`src/rtl/corerfd_evtcap.sv`:
```
// corerfd_evtcap: counts rising edges of async evt_in per win_end window; ports clk/rst/en/win_end/evt_in/result_ack in, result/result_sat/result_valid/overrun/armed out
module corerfd_evtcap #(
  parameter int CTR_SIZE = 16
) (
  input  logic                clk,
  input  logic                rst,
  input  logic                en,
  input  logic                win_end,
  input  logic                evt_in,
  input  logic                result_ack,
  output logic [CTR_SIZE-1:0] result,
  output logic                result_sat,
  output logic                result_valid,
  output logic                overrun,
  output logic                armed
);
  typedef enum logic [1:0] {IDLE, ARM, COUNT} state_t;
  state_t state;
  logic s1, s2, s3, evt_p, cnt_sat, at_max, cap;
  logic [CTR_SIZE-1:0] cnt, cnt_inc;
  assign at_max = &cnt;
  assign cnt_inc = at_max ? cnt : cnt + CTR_SIZE'(1);
  assign cap = en && state == COUNT && win_end;
  always_ff @(posedge clk or posedge rst)
    if (rst) {s1, s2, s3, evt_p} <= '0;
    else {s1, s2, s3, evt_p} <= {evt_in, s1, s2, s2 & ~s3};
  always_ff @(posedge clk or posedge rst)
    if (rst) begin
      state <= IDLE;
      armed <= 1'b0;
      cnt <= '0;
      cnt_sat <= 1'b0;
      result <= '0;
      result_sat <= 1'b0;
      result_valid <= 1'b0;
      overrun <= 1'b0;
    end else begin
      if (!en) begin
        state <= IDLE;
        armed <= 1'b0;
        cnt <= '0;
        cnt_sat <= 1'b0;
      end else if (state == IDLE) state <= ARM;
      else if (state == ARM) begin
        if (win_end) begin
          state <= COUNT;
          armed <= 1'b1;
        end
      end else if (win_end) begin
        cnt <= '0;
        cnt_sat <= 1'b0;
      end else if (evt_p) begin
        cnt <= cnt_inc;
        cnt_sat <= cnt_sat | at_max;
      end
      // an edge landing on the win_end cycle belongs to the ending window
      if (cap) begin
        result <= evt_p ? cnt_inc : cnt;
        result_sat <= cnt_sat | (evt_p & at_max);
        result_valid <= 1'b1;
        overrun <= result_valid & ~result_ack;
      end else if (result_valid && result_ack) begin
        result_valid <= 1'b0;
        overrun <= 1'b0;
      end
    end
endmodule
```
`config.mk`:
```
export PLATFORM = ihp-sg13g2
export DESIGN_NAME = corerfd_evtcap
export DESIGN_NICKNAME = d
export VERILOG_FILES = /design/src/rtl/corerfd_evtcap.sv
export SDC_FILE = /design/constraint.sdc
export NUM_CORES = 1
export LEC_CHECK = 0
export BUFFER_PORTS_ARGS = -buffer_cell sg13g2_buf_2
export CAP_MARGIN = 25
export CORE_ASPECT_RATIO = 1.2
export CORE_MARGIN = 20
export CORE_UTILIZATION = 45
export DETAILED_ROUTE_END_ITERATION = 8
export GPL_TIMING_DRIVEN = 0
export HOLD_SLACK_MARGIN = 0.08
export PLACE_DENSITY = 0.66
export SYNTH_ARGS = -nofsm -noshare
export SYNTH_HDL_FRONTEND = slang
export SYNTH_SLANG_ARGS = --single-unit
```
`constraint.sdc`:
```
create_clock -name clk -period 1.55 [get_ports clk]
set_input_delay 0.0775 -clock clk [delete_from_list [all_inputs] [get_ports clk]]
set_output_delay 0.0775 -clock clk [all_outputs]
set_load 0.005 [all_outputs]
```
Word-level counts from Yosys, hierarchy flattened
Index checks and enable logic that the tools add are counted.
Widths: inputs -> output; s select.
{"block": "totals", "reg_bits": 43, "input_bits": 6, "out_inout_bits": 20, "wordCells": 61}
{"block": "classes", "addsub": 1, "n_eq_ne": 9, "n_mux": 22, "bitwise_logic": 7, "reduce_logical": 10}
{"cell": "$mux 16", "n": 6}
{"cell": "$add 16x1->16 const B", "n": 1}
{"cell": "$reduce_and 16->1", "n": 1}
{"cell": "$mux 1", "n": 12}
{"cell": "$ne 3x1->1 const B", "n": 3}
{"cell": "$mux 2", "n": 4}
{"cell": "$reduce_and 3->1", "n": 2}
{"cell": "$ne 2x1->1 const B", "n": 2}
{"cell": "$ne 2x2->1 const B", "n": 2}
{"cell": "$reduce_and 2->1", "n": 2}
{"cell": "$and 1x1->1", "n": 3}
{"cell": "$logic_and 1x1->1", "n": 3}
{"cell": "$eq 2x1->1 const B", "n": 1}
{"cell": "$eq 2x2->1 const B", "n": 1}
{"cell": "$logic_not 2->1", "n": 1}
{"cell": "$not 1->1", "n": 2}
{"cell": "$or 1x1->1", "n": 2}
{"cell": "$reduce_bool 2->1", "n": 1}

Logic depth before layout (Yosys ltp)
{"block": "logic_depth", "depth_word": 7, "depth_mapped": 7}

Worst setup path before layout
No wires, ideal clock.
{"block": "synth_path", "path_kind": "register to register", "startpoint": "register cnt[10]", "endpoint": "register result[14]", "arrival_time_ns": 1.113, "t_required_ns": 1.428, "slack_ns": 0.316, "path_stages_with_launch": 6, "path_buffers": 0, "period_less_slack_ns": 1.234, "path_cell_list": "dfrbpq_1 nand4_1 nor4_2 and3_1 o21ai_1 mux2_1"}
{"block": "synth_between", "elab_chain_len": 3, "elab_cells_between_ends": 4, "classes_between": "1 x add/sub; 2 x mux; 1 x reduce/logical"}
{"item": "start, declared", "line": "20", "source": "logic [CTR_SIZE-1:0] cnt, cnt_inc;"}
{"item": "start signal, assigned", "line": "53", "source": "cnt <= cnt_inc;"}
{"item": "$add 16x1->16 or $reduce_and 16->1 (tied branches)", "line": "22, 21"}
{"item": "$mux 16 (*)", "line": "22", "source": "assign cnt_inc = at_max ? cnt : cnt + CTR_SIZE'(1);"}
{"item": "$mux 16 (*)"}
{"item": "end signal, assigned", "line": "58", "source": "result <= evt_p ? cnt_inc : cnt;"}
{"item": "end, declared", "line": "11", "source": "output logic [CTR_SIZE-1:0] result,"}
Mark *: on every way between the ends. The rest lies on a longest branch, timed or not.
A chain may end at the register's enable or synchronous reset.

Final worst setup path
Same ends and word-level chain as after synthesis.

==> insert_results.sql <==
INSERT INTO impl_metrics (metric_group, metric, value, unit) VALUES
('finish', 'diodes', '0', ''),
('finish', 'drive_gt1_frac', '0.163', ''),
('synth', 'netlist.top_cell.by_area', 'sg13g2_dfrbpq_1', ''),
('timing', 'rsz0062_at_grt', 'no', ''),
('synth', 'yosys_warnings', '1', ''),
('worst_hold_path', 'hold_path.class', 'reg -> reg', ''),
('timing', 'tightest_slew', '384', 'ps'),
('synth', 'syn_area', '3840', 'um^2'),
('global_route', 'grt_first_pass_wirelength', '11.9', 'mm'),
('timing', 'finalClockSkew', '6.81', 'ps'),
('setup_path', 'cp-start-kind', 'flip-flop', ''),
('synth', 'syn-instance-count', '230', ''),
('synth', 'post_synth.cell_area_avg', '16.7', 'um^2'),
('power', 'max_ir_drop_vdd', '2.73', 'mV'),
('clock_tree', 'clk-insertion-delay-late', '230', 'ps'),
('synth', 'ys_seq_elements', '43', ''),
('drt', 'drt-initial-drc-count', '97', ''),
('timing', 'slew-limit-headroom', '0.847', ''),
('die', 'die_width', '124', 'um'),
('timing', 'final.setup.worst_slack', '79.9', 'ps'),
('placed_design', 'weighted_congestion_reported_at_the_end_of_routability_driven_placement', '0.494', ''),
('setup_path', 'path_cells', 'nand4_1, nor4_2, buf_1, and3_1, o21ai_1, mux2_1', ''),
('clock_tree', 'tritoncts', 'done', ''),
('finish', 'nNetsFinal', '298', ''),
('finish', 'fill_cells', '492', ''),
('power', 'powerDensity', '484', 'nW/um^2'),
('timing', 'timing.final.crit_period', '1470', 'ps'),
('placed_design', 'post-dp-hpwl', '5.71', 'mm'),
('timing', 'hold-worst-slack', '202', 'ps'),
('global_route', 'pin_count_of_the_biggest_net_entering_global_routing', '9', ''),
('finish', 'layout.cells.non_filler', '295', ''),
('setup_path', 'rrSetupSlack', '80', 'ps'),
('die', 'vertical_extent_of_the_die', '141', 'um'),
('synth', 'yosysTopAreaCellShare', '0.549', ''),
('die', 'tapcell.inserted', '0', ''),
('power', 'leakage', '249', 'nW'),
('finish', 'syn2layout_area_growth', '17.2', '%'),
('finish', 'layout.core_utilization', '0.544', ''),
('global_route', 'first_global_vias', '1935', ''),
('placed_design', 'place.detailed.instances', '274', ''),
('drt', 'num_vias', '1899', ''),
('die', 'placeableCoreArea', '8260', 'um^2'),
('finish', 'register_cell_area_after_layout', '2110', 'um^2'),
('timing', 'number_of_max_fanout_violations_in_the_final_report', '0', ''),
('status', 'outcome', 'completed', ''),
('timing', 'hold_violations', '0', ''),
('synth', 'synth_top_cells_by_area', 'sg13g2_dfrbpq_1 55%, sg13g2_o21ai_1 8.8%, sg13g2_a21oi_1 7.8%', ''),
('finish', 'area_of_combinational_cells_with_multiple_inputs', '1600', 'um^2'),
('drt', 'detailed_route_vias_per_instance', '6.44', ''),
('finish', 'mostFrequentLayoutCell', 'sg13g2_dfrbpq_1', ''),
('drt', 'drtAntennaViolNets', '0', ''),
('clock_tree', 'root_buffer', 'sg13g2_buf_4', ''),
('placed_design', 'io_buffer_count', '25', ''),
('clock_tree', 'tritoncts.num_buffers', '9', ''),
('power', 'total_power', '0.00218', 'W'),
('timing', 'maxClockFrequency', '680', 'MHz'),
('flow_run', 'max-cap-violations', '0', ''),
('clock_tree', 'cts.reportedPaths.clkPinSlew', '40', 'ps'),
('die', 'rows', '26', ''),
('timing', 'drv_slew', '0', ''),
('synth', 'portion_of_the_post_synthesis_area_used_by_sequential_elements', '0.549', ''),
('setup_path', 'cell_family_contributing_the_most_delay_on_the_critical_path', 'simple AND/OR/NAND/NOR gates', ''),
('clock_tree', 'cts_sinks', '43', ''),
('setup_path', 'worst-path-buf-inv', '1', ''),
('setup_path', 'worst-setup-path-type', 'reg -> reg', ''),
('setup_path', 'cp_data_required_time', '1670', 'ps'),
('global_route', 'grt_overflow_total', '0', ''),
('drt', 'routed_wl', '7.57', 'mm'),
('global_route', 'antenna_found_initial', '0', ''),
('timing', 'fin_crit_sh', '0.948', ''),
('drt', 'routedWlPerCell', '25.7', 'um');
## path summary, 6_finish.rpt
| kind | to | startpoint | cells past startpoint |
|---|---|---|---|
| max in group asynchronous | cnt[6] | rst | 5 |
| setup reg to reg | result[14] | cnt[10] | 6 |
| hold reg to reg | s2 | s1 | 0 |
| hold / removal | s2 | s1 | 0 |
| min in group asynchronous | result[7] | rst | 3 |
| setup / recovery | result[14] | cnt[10] | 6 |
## synthesized netlist by cell type
cell	instances
sg13g2_nor4_1	5
sg13g2_and3_1	1
sg13g2_nor3_1	8
sg13g2_nand3_1	4
sg13g2_nand4_1	5
sg13g2_nor4_2	2
sg13g2_a22oi_1	2
sg13g2_nand2_1	16
sg13g2_a21oi_1	33
sg13g2_nand3b_1	1
sg13g2_a21o_1	7
sg13g2_a221oi_1	1
sg13g2_buf_1	7
sg13g2_nor2b_1	3
sg13g2_inv_1	18
sg13g2_o21ai_1	37
sg13g2_or4_1	1
sg13g2_and4_1	1
sg13g2_and2_1	3
sg13g2_xnor2_1	4
sg13g2_nand2b_1	5
sg13g2_dfrbpq_1	43
sg13g2_buf_2	3
sg13g2_nor2_1	14
sg13g2_nand2_2	1
sg13g2_mux2_1	5
## metal layers
metal | track usage | wire (um) | vias up
Metal1 | - | - | 975
Metal2 | 0.152 | 3880 | 880
Metal3 | 0.0994 | 3380 | 44
Metal4 | 0.00328 | 308 | 0
Metal5 | 0 | 0 | -
## registers in the layout, indices dropped and copies added (netlist names)
register,count
armed,1
cnt_sat,1
cnt,16
s1,1
result,16
overrun,1
state,2
s3,1
result_sat,1
evt_p,1
s2,1
result_valid,1
## layout make-up
cell class              count  area share
flip-flops and latches     43       0.469
inverters                  18      0.0218
multi-input cells         159       0.355
clock buffers               9      0.0291
clock inverters             5     0.00606
repair buffers             51       0.102
plain buffers              10      0.0174
## stage by stage
step / setup TNS (ps) / instance area [um^2]
finish: 0 / 4490
global route: 0 / 4490
CTS: 0 / 4440
detailed placement: -2020 / 4200
global placement: 0 / 4060
floorplan: 0 / 3840
## what timing repair did
action	CTS	global route
setup endpoints to repair	17	17
resized for setup	2	6
hold endpoints to repair	6	0
hold buffers	4	0
pin swaps	2	1
setup buffers	2	1
## cell families (layout without fill, tap and decap cells)
logic type                count (synthesis)  in the layout  share of synthesized area
xor gates and xnor gates                  4              4                     0.0151
and+or+nand+nor                          70             70                      0.168
buffers and inverters                    28             93                     0.0459
AOI/OAI and AO/OA                        80             80                      0.198
muxes                                     5              5                     0.0237
DFF                                      43             43                      0.549
## worst reg2reg max path: cells and delay by family (launching register included)
family | cells | stage delay, ps
AO/OA/AOI/OAI | 1 | 80
AND/OR/NAND/NOR | 3 | 720
buffers and inverters | 1 | 210
multiplexers | 1 | 110
flip-flops | 1 | 240
## where the power goes
group	internal, W	switching [W]	total, W
Clock	0.000223	0.000253	0.000477
Sequential	0.00156	0.0000167	0.00157
Combinational	0.0000583	0.0000666	0.000125
(Power assumes the default switching activity.)
